===== config.mk =====
export PLATFORM = ihp-sg13g2
export DESIGN_NAME = operand_feeder
export DESIGN_NICKNAME = d
export VERILOG_FILES = /design/src/rtl/feeder_pkg.sv /design/src/rtl/feeder_fifo.sv /design/src/rtl/operand_feeder.sv
export SDC_FILE = /design/constraint.sdc
export NUM_CORES = 1
export LEC_CHECK = 0
export ABC_AREA = 1
export BUFFER_PORTS_ARGS = -buffer_cell sg13g2_buf_4
export CORE_ASPECT_RATIO = 1.2
export CORE_MARGIN = 22
export CORE_UTILIZATION = 54
export CTS_CLUSTER_DIAMETER = 150
export DETAILED_ROUTE_END_ITERATION = 6
export GPL_TIMING_DRIVEN = 0
export PLACE_DENSITY_LB_ADDON = 0.12
export SLEW_MARGIN = 20
export SYNTH_ARGS = -nofsm -noshare
export SYNTH_HDL_FRONTEND = slang
export SYNTH_SLANG_ARGS = --single-unit

===== constraint.sdc =====
create_clock -name clk -period 0.8 [get_ports clk]
set_input_delay 0.04 -clock clk [delete_from_list [all_inputs] [get_ports clk]]
set_output_delay 0.04 -clock clk [all_outputs]
set_load 0.03 [all_outputs]

===== src/rtl/feeder_pkg.sv =====
// feeder_pkg: shared state type and default sizing for the operand_feeder slice.
package feeder_pkg;

  typedef enum logic [1:0] {
    IDLE = 2'd0,
    PUT  = 2'd1,
    GAP  = 2'd2
  } feeder_state_t;

  localparam int FEEDER_DEPTH = 4;
  localparam int FEEDER_WIDTH = 8;
  localparam int FEEDER_FRAME = 3;

  // Bits needed to hold the values 0..n inclusive.
  function automatic int bits_for(input int n);
    return $clog2(n + 1);
  endfunction

endpackage


===== src/rtl/feeder_fifo.sv =====
// feeder_fifo: synchronous FIFO with occupancy count and a one-entry lookahead
// (head_next) so the feeder can register the next value while popping.
module feeder_fifo #(
  parameter int DEPTH = 4,
  parameter int WIDTH = 8
) (
  input  logic                       clk,
  input  logic                       reset_n,
  input  logic                       push,
  input  logic [WIDTH-1:0]           wr_data,
  input  logic                       pop,
  output logic [WIDTH-1:0]           head,
  output logic [WIDTH-1:0]           head_next,
  output logic [$clog2(DEPTH+1)-1:0] count
);

  localparam int PTR_W = $clog2(DEPTH);
  localparam int CNT_W = $clog2(DEPTH + 1);

  logic [WIDTH-1:0] mem [DEPTH];
  logic [PTR_W-1:0] wr_ptr;
  logic [PTR_W-1:0] rd_ptr;
  logic [PTR_W-1:0] rd_ptr_inc;

  assign rd_ptr_inc = rd_ptr + PTR_W'(1);
  assign head       = mem[rd_ptr];
  assign head_next  = mem[rd_ptr_inc];

  always_ff @(posedge clk) begin
    if (push) begin
      mem[wr_ptr] <= wr_data;
    end
  end

  // Pointers wrap naturally because DEPTH is a power of two.
  always_ff @(posedge clk or negedge reset_n) begin
    if (!reset_n) begin
      wr_ptr <= '0;
      rd_ptr <= '0;
      count  <= '0;
    end else begin
      if (push) begin
        wr_ptr <= wr_ptr + PTR_W'(1);
      end
      if (pop) begin
        rd_ptr <= rd_ptr_inc;
      end
      case ({push, pop})
        2'b10:   count <= count + CNT_W'(1);
        2'b01:   count <= count - CNT_W'(1);
        default: count <= count;
      endcase
    end
  end

endmodule


===== src/rtl/operand_feeder.sv =====
// operand_feeder: buffers datapath bytes and replays them as unbroken put bursts
// of up to FRAME bytes, each closed by one gap cycle. Optional statistics
// counters are enabled with the OPERAND_FEEDER_STATS_EN macro.
module operand_feeder
  import feeder_pkg::*;
#(
  parameter int DEPTH = FEEDER_DEPTH,
  parameter int WIDTH = FEEDER_WIDTH,
  parameter int FRAME = FEEDER_FRAME
) (
  input  logic             clk,
  input  logic             reset_n,
  input  logic             in_valid,
  input  logic [WIDTH-1:0] in_data,
  output logic             in_ready,
  input  logic             flush,
  output logic             put_flag,
  output logic [WIDTH-1:0] value,
  output logic             frame_end,
  output logic             busy
`ifdef OPERAND_FEEDER_STATS_EN
  ,
  output logic [15:0]      frame_count,
  output logic [7:0]       flush_count
`endif
);

  localparam int LEN_W = bits_for(FRAME);
  localparam int CNT_W = bits_for(DEPTH);

  feeder_state_t    state;
  feeder_state_t    state_next;
  logic [LEN_W-1:0] len;
  logic [LEN_W-1:0] len_next;
  logic [LEN_W-1:0] slot;
  logic [LEN_W-1:0] slot_next;
  logic [CNT_W-1:0] count;
  logic [WIDTH-1:0] head;
  logic [WIDTH-1:0] head_next;
  logic             push;
  logic             pop;
  logic             frame_ready;
  logic             flush_ready;

  assign in_ready    = (count < CNT_W'(DEPTH));
  assign push        = in_valid && in_ready;
  assign busy        = (state != IDLE) || (count != '0);
  assign frame_ready = (count >= CNT_W'(FRAME));
  assign flush_ready = flush && (count != '0);

  feeder_fifo #(
    .DEPTH(DEPTH),
    .WIDTH(WIDTH)
  ) u_fifo (
    .clk      (clk),
    .reset_n  (reset_n),
    .push     (push),
    .wr_data  (in_data),
    .pop      (pop),
    .head     (head),
    .head_next(head_next),
    .count    (count)
  );

  // A burst only starts once its whole length is already buffered, so PUT
  // can pop every cycle without checking the FIFO again.
  always_comb begin
    state_next = state;
    len_next   = len;
    slot_next  = slot;
    pop        = 1'b0;
    unique case (state)
      IDLE, GAP: begin
        slot_next = '0;
        if (frame_ready) begin
          len_next   = LEN_W'(FRAME);
          state_next = PUT;
        end else if (flush_ready) begin
          len_next   = LEN_W'(count);
          state_next = PUT;
        end else begin
          state_next = IDLE;
        end
      end
      PUT: begin
        pop       = 1'b1;
        slot_next = slot + LEN_W'(1);
        if (slot_next == len) begin
          state_next = GAP;
        end
      end
      default: state_next = IDLE;
    endcase
  end

  // Outputs are registered from the next state; value uses the lookahead
  // entry when the current cycle is also popping.
  always_ff @(posedge clk or negedge reset_n) begin
    if (!reset_n) begin
      state     <= IDLE;
      len       <= '0;
      slot      <= '0;
      put_flag  <= 1'b0;
      frame_end <= 1'b0;
      value     <= '0;
    end else begin
      state     <= state_next;
      len       <= len_next;
      slot      <= slot_next;
      put_flag  <= (state_next == PUT);
      frame_end <= (state_next == GAP);
      value     <= (state_next == PUT) ? (pop ? head_next : head) : '0;
    end
  end

`ifdef OPERAND_FEEDER_STATS_EN
  // len still describes the frame just closed while in GAP.
  always_ff @(posedge clk or negedge reset_n) begin
    if (!reset_n) begin
      frame_count <= '0;
      flush_count <= '0;
    end else if (state == GAP) begin
      frame_count <= frame_count + 16'd1;
      if ((len < LEN_W'(FRAME)) && (flush_count != 8'hFF)) begin
        flush_count <= flush_count + 8'd1;
      end
    end
  end
`endif

endmodule


==> impl_metrics.py, run 1 <==
metrics = {
    "synth": {
        "synth.most_common_cell": "nand2_1",
        "syn_area_um2": 5235,
        "synth_area_leaders": "dfrbpq_1 (50%), nand2_1 (14%), o21ai_1 (7.8%)",
        "ys.flop_type": "dfrbpq_1",
        "synth_cell_types": 26,
        "avgSynthCellArea_um2": 14.30,
        "yosysSeqAreaShare_pct": 49.60,
        "ys_top_cells_by_count": "nand2_1 (100), dfrbpq_1 (53), o21ai_1 (45)",
        "yosysTopAreaCell": "dfrbpq_1",
        "postSynthCellCount": 366,
        "synth_top_area_share_pct": 49.60,
        "yosys_warnings": 1,
        "synth_seq_cells": 53,
    },
    "setup_path": {
        "r2r-end": "value[7]",
        "worst_r2r_path_depth": 10,
        "cp.arrival_ps": 1120,
        "critPathRequiredTime_ps": 910,
        "path_max_fanout": 3,
        "critPathKind": "reg2reg",
        "regToRegStartpoint": "u_fifo.rd_ptr[0]",
        "reg2reg_slack_ps": -210,
        "end_kind": "register",
        "cp-start-kind": "register",
    },
    "cells_and_area": {
        "regArea_um2": 2613,
        "final_nets": 525,
        "multi_input_area_um2": 2351,
        "fillers": 326,
        "insertedDiodeCount": 0,
        "synthToLayoutAreaGrowth_pct": 50.19,
        "layout-drive-gt1-share_pct": 32.82,
        "fin_area_um2": 7862,
    },
    "sta": {
        "setup_viol": 51,
        "tns_ps": -7221,
        "post-route-min-period_ps": 1014,
        "rsz0062_at_grt": "true",
        "drv_fanout": 0,
        "fin_crit_sh_pct": 126.7,
        "worst_slack_ps": -213.5,
        "skew_ps": 8.353,
        "finalMaxSlewViolations": 0,
        "slew_headroom_pct": 90.56,
        "hold_viol": 0,
        "tightest_slew_ps": 236.8,
        "fmax_mhz": 986.6,
    },
    "cts": {
        "postCtsHoldBufs": 0,
        "clock_sinks": 53,
        "cts_buffer_depth": 2,
        "path_clk_slew_ps": 50,
        "htree_num_levels": 3,
        "tritoncts": "built",
        "cts_root_buffer": "buf_4",
        "numCtsBuffers": 9,
        "clk_latency_ps": 230,
    },
    "die": {
        "pin_count": 24,
        "die_y_um": 151.9,
        "fp-row-count": 28,
        "dieArea_um2": 20330,
        "fp.dieW_um": 133.9,
        "tap_cells": 0,
        "core_area_um2": 9500,
        "start_util_pct": 55.10,
    },
    "global_route": {
        "top_usage_layer": "Metal2",
        "grtUsagemetal3_pct": 11.52,
        "use_metal4_pct": 0.4324,
        "antenna_found_initial": 0,
        "grt_pass1_vias": 2822,
        "overflow": 0,
        "grt_pass1_wl_um": 18540,
        "grt_use_metal2_pct": 22.12,
        "grt_use_total_pct": 8.201,
        "grt_max_degree": 9,
    },
    "drt": {
        "first_pass_iters": 4,
        "wl_metal2_um": 6912,
        "vias": 3028,
        "drcViolationCount": 0,
        "drt_iter0_drc": 221,
        "wl_per_cell_um": 25.25,
        "viasPerCell": 5.846,
        "antenna_left": 0,
        "route.metal4.wl_um": 1171,
        "route.metal3.wl_um": 4995,
        "routed_wl_um": 13080,
    },
    "placement": {
        "portBuffers": 23,
        "dpl_cell_area_um2": 5986,
        "gp_congestion": 0.4901,
        "dp_hpwl_um": 7494,
    },
    "power_and_ir_drop": {
        "ir_drop_uv": 25700,
        "powerDensity_nw_per_um2": 1899,
        "power_leakage_uw": 0.1858,
    },
    "hold_path": {
        "hold_end": "u_fifo.mem[1][6]",
        "min_path_cells": 3,
        "hp-start": "in_data[6]",
        "min_path_type": "in2reg",
    },
    "flow_run": {
        "maxCapViolCount": 0,
    },
    "run_status": {
        "violations": "negative setup slack",
        "status": "complete, but fails checks",
    },
}
==> metrics by stage <==
step | hold WS [ps] | cells | utilization [%] | setup slack [ps] | total power, µW
floorplan | 137.0 | 397 | - | -35.80 | 8889
global placement | 272.9 | 420 | 61.63 | -174.4 | 9961
detailed placement | 274.2 | 438 | 63.01 | -531.1 | 10230
CTS | 17.11 | 499 | 77.65 | -172.6 | 13530
global route | 19.48 | 518 | 82.75 | -286.3 | 15600
finish | 30.36 | 518 | 82.75 | -213.5 | 14930
==> cell type report <==
type | instances | share of cell area, %
sequential | 53 | 33.23
tie | 32 | 2.954
inverter | 40 | 3.600
timing repair buffer | 107 | 22.73
clock inverter | 3 | 0.2077
buffer | 13 | 5.331
clock buffer | 13 | 2.031
multi-input combinational | 257 | 29.91
==> logic make-up (layout without fill, tap and decap cells) <==
kind of cell,Yosys count,in the layout,share of synthesized area (%)
simple gates,190,190,28.74
buf+inv,55,176,9.290
xor+xnor,3,3,0.8319
compound gates,63,63,11.06
other cells,1,32,0.1387
mux,1,1,0.3466
flops,53,53,49.60
==> registers in the layout (all words and copies together) (netlist names) <==
| register | count |
|---|---|
| frame_end | 1 |
| len | 2 |
| put_flag | 1 |
| slot | 2 |
| u_fifo.count | 3 |
| u_fifo.mem | 32 |
| u_fifo.rd_ptr | 2 |
| u_fifo.wr_ptr | 2 |
| value | 8 |
==> routing by layer <==
layer / vias to the layer above / share of wire, %
Metal5: - / 0
Metal4: 0 / 9.0
Metal3: 142 / 38
Metal1: 1468 / -
Metal2: 1418 / 53
==> cells in the final DEF (no fill, tap or decap), types with 4 or more instances in the layout <==
cell type	Yosys	routed
tiehi	1	32
buf_4	9	34
nand2_2	8	41
nand3_1	17	17
dfrbpq_1	53	44
nor2b_1	12	9
buf_8	4	23
nand2_1	100	67
nor2_1	37	24
a21oi_1	15	11
o21ai_1	45	45
buf_16	0	20
buf_1	0	47
inv_1	36	36
buf_2	2	9
nor2_2	6	19
dfrbpq_2	0	9
nand2b_1	6	6
a21oi_2	0	4
==> how the worst max path moves through the flow <==
stage | from | endpoint | slack, ps | cells past startpoint
6_report | u_fifo.rd_ptr[0] | value[7] | -210 | 10
5_1_grt | u_fifo.rd_ptr[1] | value[7] | -290 | 10
4_1_cts | u_fifo.count[2] | u_fifo.mem[1][5] | -170 | 8
3_5_place_dp | u_fifo.rd_ptr[0] | value[6] | -530 | 12
3_3_place_gp | u_fifo.count[2] | u_fifo.mem[2][7] | -170 | 6
2_1_floorplan | put_flag | u_fifo.count[2] | -40 | 9
==> worst max-delay path: stages, from the launching register on <==
cell      delay [ps]
dfrbpq_2         220
buf_16            80
inv_8             30
buf_16            70
buf_2             80
nand3_1           40
nand2_1           80
nor2_1           100
nor2_1            60
nor2b_1           80
a21oi_1           50
==> where the power goes <==
group	internal [µW]	total [µW]	switching (µW)
Combinational	4280	8000	3710
Sequential	5240	5850	604
Clock	483	1080	601
Total	10000	14900	4920
==> what timing repair did <==
| item | 4_1_cts | 5_1_grt |
|---|---|---|
| setup endpoints to repair | 51 | 52 |
| resized for setup | 115 | 46 |
| pin swaps | 36 | 26 |
| endpoints found under the hold margin | 0 | 0 |
| setup buffers | 51 | 20 |
(Power assumes the default switching activity.)
==> run 2, diff against run 1 <==
--- a/config.mk
+++ b/config.mk
@@ -9,7 +9,7 @@
 export BUFFER_PORTS_ARGS = -buffer_cell sg13g2_buf_4
 export CORE_ASPECT_RATIO = 1.2
 export CORE_MARGIN = 22
-export CORE_UTILIZATION = 54
+export CORE_UTILIZATION = 53
 export CTS_CLUSTER_DIAMETER = 150
 export DETAILED_ROUTE_END_ITERATION = 6
 export GPL_TIMING_DRIVEN = 0
@@ -17,4 +17,5 @@
 export SLEW_MARGIN = 20
 export SYNTH_ARGS = -nofsm -noshare
 export SYNTH_HDL_FRONTEND = slang
+export SYNTH_HIERARCHICAL = 1
 export SYNTH_SLANG_ARGS = --single-unit
==> run 2 against run 1 <==
The flow still finishes with violations (negative setup slack). Sequential share of layout area up 4.0 points. Final area down 11%. Critical path depth up 2. Combinational power is 19% lower. Routed wire length is 14% lower. Critical path type unchanged. Critical endpoint is now u_fifo/count[1]. Largest power group unchanged. Highest routed layer is now Metal5.
==> impl_metrics.py, run 2 <==
metrics = {
    "setup_path": {
        "reg2reg_slack_ps": -340,
        "regToRegStartpoint": "put_flag",
        "cp-start-kind": "register",
        "worst_r2r_path_depth": 12,
        "r2r-end": "u_fifo/count[1]",
        "cp.arrival_ps": 1250,
        "path_max_fanout": 5,
        "critPathKind": "reg2reg",
        "end_kind": "register",
        "cp-startpoint": "put_flag",
        "critPathRequiredTime_ps": 920,
    },
    "sta": {
        "rsz0062_at_grt": "true",
        "setup_viol": 53,
        "slew_headroom_pct": 90.87,
        "fin_crit_sh_pct": 142.1,
        "fmax_mhz": 879.7,
        "hold_viol": 0,
        "finalMaxSlewViolations": 0,
        "drv_fanout": 0,
        "tightest_slew_ps": 229.0,
        "skew_ps": 5.482,
        "worst_slack_ps": -336.8,
        "post-route-min-period_ps": 1137,
    },
    "placement": {
        "dpl_cell_area_um2": 5770,
        "portBuffers": 23,
        "dp_hpwl_um": 7413,
        "dp_slack_ps": -768.4,
        "gp_congestion": 0.5145,
    },
    "drt": {
        "first_pass_iters": 4,
        "viasPerCell": 6.016,
        "drcViolationCount": 0,
        "vias": 2695,
        "routed_wl_um": 11220,
        "wl_per_cell_um": 25.04,
        "antenna_left": 0,
        "drt_iter0_drc": 199,
    },
    "power_and_ir_drop": {
        "power_leakage_uw": 0.1840,
        "power_uw": 13380,
        "seqPwrFrac_pct": 44.0,
        "p_comb_share_pct": 48.3,
        "powerDensity_nw_per_um2": 1915,
        "clockPowerShare_pct": 7.7,
        "switching_power_uw": 4250,
        "p_sw_share_pct": 31.77,
        "p_int_uw": 9127,
        "ir_drop_uv": 17880,
    },
    "synth": {
        "syn_area_um2": 4964,
        "ys_top_cells_by_count": "nand2_1 (83), dfrbpq_1 (53), o21ai_1 (45)",
        "ys.flop_type": "dfrbpq_1",
        "synth_top_area_share_pct": 52.31,
        "synth_cell_types": 24,
        "postSynthCellCount": 320,
        "yosysSeqAreaShare_pct": 52.31,
        "yosys_warnings": 4,
        "synth.most_common_cell": "nand2_1",
        "synth_seq_cells": 53,
        "yosysTopAreaCell": "dfrbpq_1",
        "synth_area_leaders": "dfrbpq_1 (52%), nand2_1 (12%), o21ai_1 (8.2%)",
        "avgSynthCellArea_um2": 15.51,
    },
    "cts": {
        "path_clk_slew_ps": 50,
        "tritoncts": "built",
        "htree_num_levels": 3,
        "clk_latency_ps": 240,
        "cts_buffer_depth": 2,
        "numCtsBuffers": 9,
        "cts_root_buffer": "buf_4",
        "clock_sinks": 53,
        "postCtsHoldBufs": 0,
    },
    "flow_run": {
        "maxCapViolCount": 0,
    },
    "hold_path": {
        "min_path_type": "in2reg",
        "hp-start": "in_data[3]",
        "min_path_cells": 3,
        "hold_end": "u_fifo/mem[3][3]",
    },
    "cells_and_area": {
        "final_nets": 456,
        "fillers": 377,
        "largest_register": "u_fifo/mem",
        "final_common_cell": "nand2_1",
        "regArea_um2": 2604,
        "insertedDiodeCount": 0,
        "top_regs": "u_fifo/mem: 32 flops, value: 8 flops, u_fifo/count: 3 flops",
        "layout_common_cells": "nand2_1 (77), dfrbpq_1 (49), o21ai_1 (45), buf_4 (35), tiehi (32)",
        "largest_register_ffs": 32,
        "layout-drive-gt1-share_pct": 26.12,
        "synthToLayoutAreaGrowth_pct": 40.75,
        "multi_input_area_um2": 2096,
        "fin_area_um2": 6987,
    },
    "global_route": {
        "grt_pass1_vias": 2612,
        "grt_use_total_pct": 7.770,
        "grt_pass1_wl_um": 17160,
        "grt_max_degree": 9,
        "overflow": 0,
        "antenna_found_initial": 0,
    },
    "die": {
        "die_y_um": 150.0,
        "core_area_um2": 8965,
        "dieArea_um2": 19850,
        "fp-row-count": 27,
        "start_util_pct": 55.37,
        "tap_cells": 0,
        "pin_count": 24,
        "fp.dieW_um": 132.3,
    },
    "run_status": {
        "status": "complete, but fails checks",
        "violations": "negative setup slack",
    },
}
==> run 2: cell types whose count changed in the layout (fill, tap and decap cells not counted), sizes merged, moves of 10 or more <==
cell,previous run,this run
nand3,17,7
a21oi,15,35
a22oi,2,16
buf,133,110
nand2,108,86
nor2,43,10
inv,43,24
==> run 2: worst max path at each step <==
stage | endpoint | slack [ps] | cells past startpoint
finish | u_fifo/count[1] | -340 | 12
global placement | u_fifo/count[2] | -430 | 8
CTS | u_fifo/count[2] | -300 | 10
floorplan | u_fifo/count[2] | -310 | 8
detailed placement | u_fifo/count[2] | -770 | 10
global route | u_fifo/count[1] | -390 | 12
==> run 2: cell type report <==
| class | instances | share of cell area, % |
|---|---|---|
| flip-flops and latches | 53 | 37.26 |
| multi-input cells | 229 | 29.99 |
| repair buffers | 82 | 19.42 |
| plain buffers | 16 | 5.349 |
| tie cells | 32 | 3.324 |
| inverters | 21 | 2.233 |
| clock buffers | 12 | 2.181 |
| clock inverters | 3 | 0.2337 |
==> run 2: stage by stage <==
stage	utilization (%)	instances	TNS (ps)	hold WS [ps]
detailed placement	64.36	393	-21970	271.6
CTS	75.31	443	-9218	15.91
floorplan	-	351	-2592	137.0
global route	77.94	448	-14230	15.46
global placement	62.82	374	-9514	271.5
finish	77.94	448	-10640	26.89
==> run 2: cell families after synthesis <==
logic type             share of synthesized area, %
XOR/XNOR                                      1.755
AND/OR/NAND/NOR                               20.58
other                                        0.1462
buffers and inverters                         7.092
AO/OA/AOI/OAI                                 18.12
flip-flops                                    52.31
==> run 2: worst max-delay path, stage by stage, from the launching register on <==
cell and delay [ps]:
dfrbpq_2 210, inv_4 30, nor2_2 90, buf_8 100, buf_16 70, buf_16 60
buf_16 60, nand3b_1 140, nand2_1 70, nand2_1 50, nand2_1 40, nand2_1 60
nand2_1 40
==> run 2: per-layer routing <==
metal   vias to the layer above  wire (µm)  track usage [%]
Metal2                     1207       5492            21.32
Metal4                        3       1177           0.1209
Metal5                        -         20                0
Metal3                      150       4525            11.07
Metal1                     1335          -                -
==> run 2: power groups by stage <==
stage	logic, µW	registers, µW	clock network, µW
floorplan	3080	5860	0
global placement	4080	5870	0
detailed placement	4390	5900	0
CTS	5790	5850	1060
global route	6930	5970	1150
finish	6460	5890	1030
==> run 2: what timing repair did <==
action                                  4_1_cts  5_1_grt
resized for setup                            78       23
pin swaps                                    11        7
setup buffers                                38        6
endpoints found under the setup margin       53       53
==> run 3, diff against run 2 <==
--- a/config.mk
+++ b/config.mk
@@ -5,11 +5,11 @@
 export SDC_FILE = /design/constraint.sdc
 export NUM_CORES = 1
 export LEC_CHECK = 0
-export ABC_AREA = 1
+export ABC_AREA = 0
 export BUFFER_PORTS_ARGS = -buffer_cell sg13g2_buf_4
 export CORE_ASPECT_RATIO = 1.2
 export CORE_MARGIN = 22
-export CORE_UTILIZATION = 53
+export CORE_UTILIZATION = 52
 export CTS_CLUSTER_DIAMETER = 150
 export DETAILED_ROUTE_END_ITERATION = 6
 export GPL_TIMING_DRIVEN = 0
==> run 3 against run 2 <==
Clock skew about the same. Fmax increased by 15%. Final area down 11%. Non-clock buffer count down 18. Critical path depth is 5 lower. Area after synthesis decreased by 6.7%. Synthesized cell count fell by 44%. Worst setup slack better by 150 ps. The run still ends with negative setup slack unresolved. Power shrank 5.3%. Global-route usage is 1.6 points lower. Sequential power grew 2%. First-iteration DRC count decreased by 44%.
==> impl_metrics.py, run 3 <==
metrics = {
    "cells_and_area": {
        "fillers": 388,
        "insertedDiodeCount": 0,
        "final_nets": 306,
        "largest_register": "u_fifo/mem",
        "layout-drive-gt1-share_pct": 31.21,
        "largest_register_ffs": 32,
        "synthToLayoutAreaGrowth_pct": 34.18,
        "layout_common_cells": "dfrbpq_1 (47), buf_4 (36), mux2_1 (33), tiehi (32), buf_1 (27)",
        "final_common_cell": "dfrbpq_1",
        "final_cells": 298,
        "fin_util_pct": 70.91,
        "top_regs": "u_fifo/mem: 32 flops, value: 8 flops, u_fifo/count: 3 flops",
    },
    "sta": {
        "slew_headroom_pct": 90.04,
        "finalMaxSlewViolations": 0,
        "post-route-min-period_ps": 986.0,
        "worst_slack_ps": -186.0,
        "tightest_slew_ps": 249.8,
        "fin_crit_sh_pct": 123.3,
        "hold_viol": 0,
        "skew_ps": 5.870,
        "setup_viol": 48,
        "drv_fanout": 0,
        "whs_ps": 9.370,
        "fmax_mhz": 1014,
        "rsz0062_at_grt": "true",
    },
    "setup_path": {
        "cp.arrival_ps": 1080,
        "end_kind": "register",
        "critPathKind": "reg2reg",
        "critPathRequiredTime_ps": 900,
        "cp-start-kind": "register",
        "path_max_fanout": 4,
    },
    "power_and_ir_drop": {
        "p_int_uw": 9336,
        "clockPowerShare_pct": 8.2,
        "power_leakage_uw": 0.2115,
        "p_sw_share_pct": 26.28,
        "seqPwrFrac_pct": 47.4,
        "p_comb_share_pct": 44.4,
        "powerDensity_nw_per_um2": 2037,
        "ir_drop_uv": 12090,
        "switching_power_uw": 3328,
    },
    "global_route": {
        "grt_max_degree": 9,
        "antenna_found_initial": 0,
        "grt_use_metal2_pct": 17.55,
        "top_usage_layer": "Metal2",
        "grtUsagemetal3_pct": 8.332,
        "grt_use_total_pct": 6.145,
        "overflow": 0,
        "grt_pass1_wl_um": 12920,
        "use_metal4_pct": 0,
        "grt_pass1_vias": 1777,
    },
    "synth": {
        "yosysTopAreaCell": "dfrbpq_1",
        "postSynthCellCount": 180,
        "ys_top_cells_by_count": "dfrbpq_1 (53), mux2_1 (33), nand2_1 (18)",
        "avgSynthCellArea_um2": 25.74,
        "yosys_warnings": 4,
        "synth_area_leaders": "dfrbpq_1 (56%), mux4_1 (13%), mux2_1 (13%)",
        "yosysSeqAreaShare_pct": 56.03,
        "ys.flop_type": "dfrbpq_1",
        "synth.most_common_cell": "dfrbpq_1",
        "syn_area_um2": 4634,
        "synth_top_area_share_pct": 56.03,
        "synth_seq_cells": 53,
        "synth_cell_types": 31,
    },
    "drt": {
        "viasPerCell": 5.570,
        "wl_per_cell_um": 28.09,
        "drcViolationCount": 0,
        "routed_wl_um": 8372,
        "vias": 1660,
        "first_pass_iters": 4,
        "drt_iter0_drc": 111,
        "antenna_left": 0,
    },
    "run_status": {
        "violations": "negative setup slack",
        "status": "complete, but fails checks",
    },
    "hold_path": {
        "min_path_type": "in2reg",
    },
    "placement": {
        "portBuffers": 23,
        "gp_congestion": 0.5107,
        "dp_slack_ps": -879.9,
        "dp_cells": 245,
        "dp_hpwl_um": 5758,
    },
    "cts": {
        "tritoncts": "built",
        "cts_buffer_depth": 2,
        "htree_num_levels": 3,
        "clock_sinks": 53,
        "cts_root_buffer": "buf_4",
        "numCtsBuffers": 9,
        "path_clk_slew_ps": 50,
        "clk_latency_ps": 230,
    },
    "die": {
        "pin_count": 24,
        "core_area_um2": 8769,
        "die_y_um": 147.4,
        "fp.dieW_um": 130.2,
        "start_util_pct": 52.85,
        "dieArea_um2": 19190,
        "fp-row-count": 27,
        "tap_cells": 0,
    },
    "flow_run": {
        "maxCapViolCount": 0,
    },
}
==> run 3: cell types whose count changed in the layout (fill, tap and decap cells not counted), sizes merged, moves of 16 or more <==
| cell | before | now |
|---|---|---|
| nand2 | 86 | 18 |
| o21ai | 45 | 0 |
| mux2 | 0 | 35 |
| a21oi | 35 | 11 |
| buf | 110 | 87 |
| inv | 24 | 8 |
| mux4 | 0 | 16 |
==> run 3: final timing paths <==
check,start,endpoint,slack [ps],depth (start not counted)
worst max-delay path,frame_end,u_fifo/count[1],-190,7
worst min-delay path,in_data[6],u_fifo/mem[3][6],9,2
worst max register to register,frame_end,u_fifo/count[1],-190,7
worst min register to register,u_fifo/mem[1][0],u_fifo/mem[1][0],330,1
max in group asynchronous,reset_n,value[0],350,3
min in group asynchronous,reset_n,value[7],130,2
==> run 3: what timing repair did <==
item / in CTS / in global routing
hold buffers: 0 / 5
endpoints found under the setup margin: 50 / 50
pin swaps: 9 / 6
hold endpoints to repair: 0 / 11
setup buffers: 30 / 6
gates resized for setup: 44 / 20
cloned: 0 / 0
==> run 3: final cells by class <==
type	count	area (µm²)	area share, %
Multi-Input combinational cell	113	1936	31.14
Tie cell	32	232.2	3.735
Timing Repair Buffer	72	1023	16.46
Clock inverter	3	16.33	0.2626
Sequential cell	53	2607	41.93
Clock buffer	12	152.4	2.451
Inverter	5	59.88	0.9629
Buffer	8	190.5	3.064
==> run 3: cell families (layout without fill, tap and decap cells) <==
| family | count (synthesis) | after routing | share of synthesized area [%] |
|---|---|---|---|
| AO/OA/AOI/OAI | 13 | 13 | 2.936 |
| XOR/XNOR | 9 | 9 | 2.819 |
| buffers and inverters | 13 | 100 | 3.720 |
| flip-flops | 53 | 53 | 56.03 |
| multiplexers | 51 | 51 | 26.94 |
| other | 1 | 32 | 0.1566 |
| AND/OR/NAND/NOR | 40 | 40 | 7.400 |
==> run 3: power by group through the flow <==
stage / combinational [µW] / clock [µW] / sequential, µW
floorplan: 3060 / 0 / 5990
global placement: 3910 / 0 / 5970
detailed placement: 4160 / 0 / 6060
CTS: 5460 / 1060 / 5980
global route: 5960 / 1160 / 6080
finish: 5630 / 1040 / 6000
==> run 3: metal layers <==
| metal | vias up | routed length, µm |
|---|---|---|
| Metal3 | 14 | 3067 |
| Metal5 | - | 0 |
| Metal2 | 733 | 5261 |
| Metal1 | 913 | - |
| Metal4 | 0 | 43 |
==> run 3: metrics by stage <==
step | TNS (ps) | power, µW | cell area [µm²]
floorplan | -3567 | 9052 | 4912
CTS | -5857 | 12490 | 6076
finish | -5312 | 12660 | 6218
global route | -7382 | 13210 | 6218
global placement | -9360 | 9876 | 5245
detailed placement | -17680 | 10220 | 5325
==> run 3: critical path: stages, from the launching register on <==
cell and delay [ps]:
dfrbpq_2 190, nand2b_1 110, buf_8 100, inv_8 30
buf_16 60, nor2b_2 110, mux2_2 130, xor2_1 120
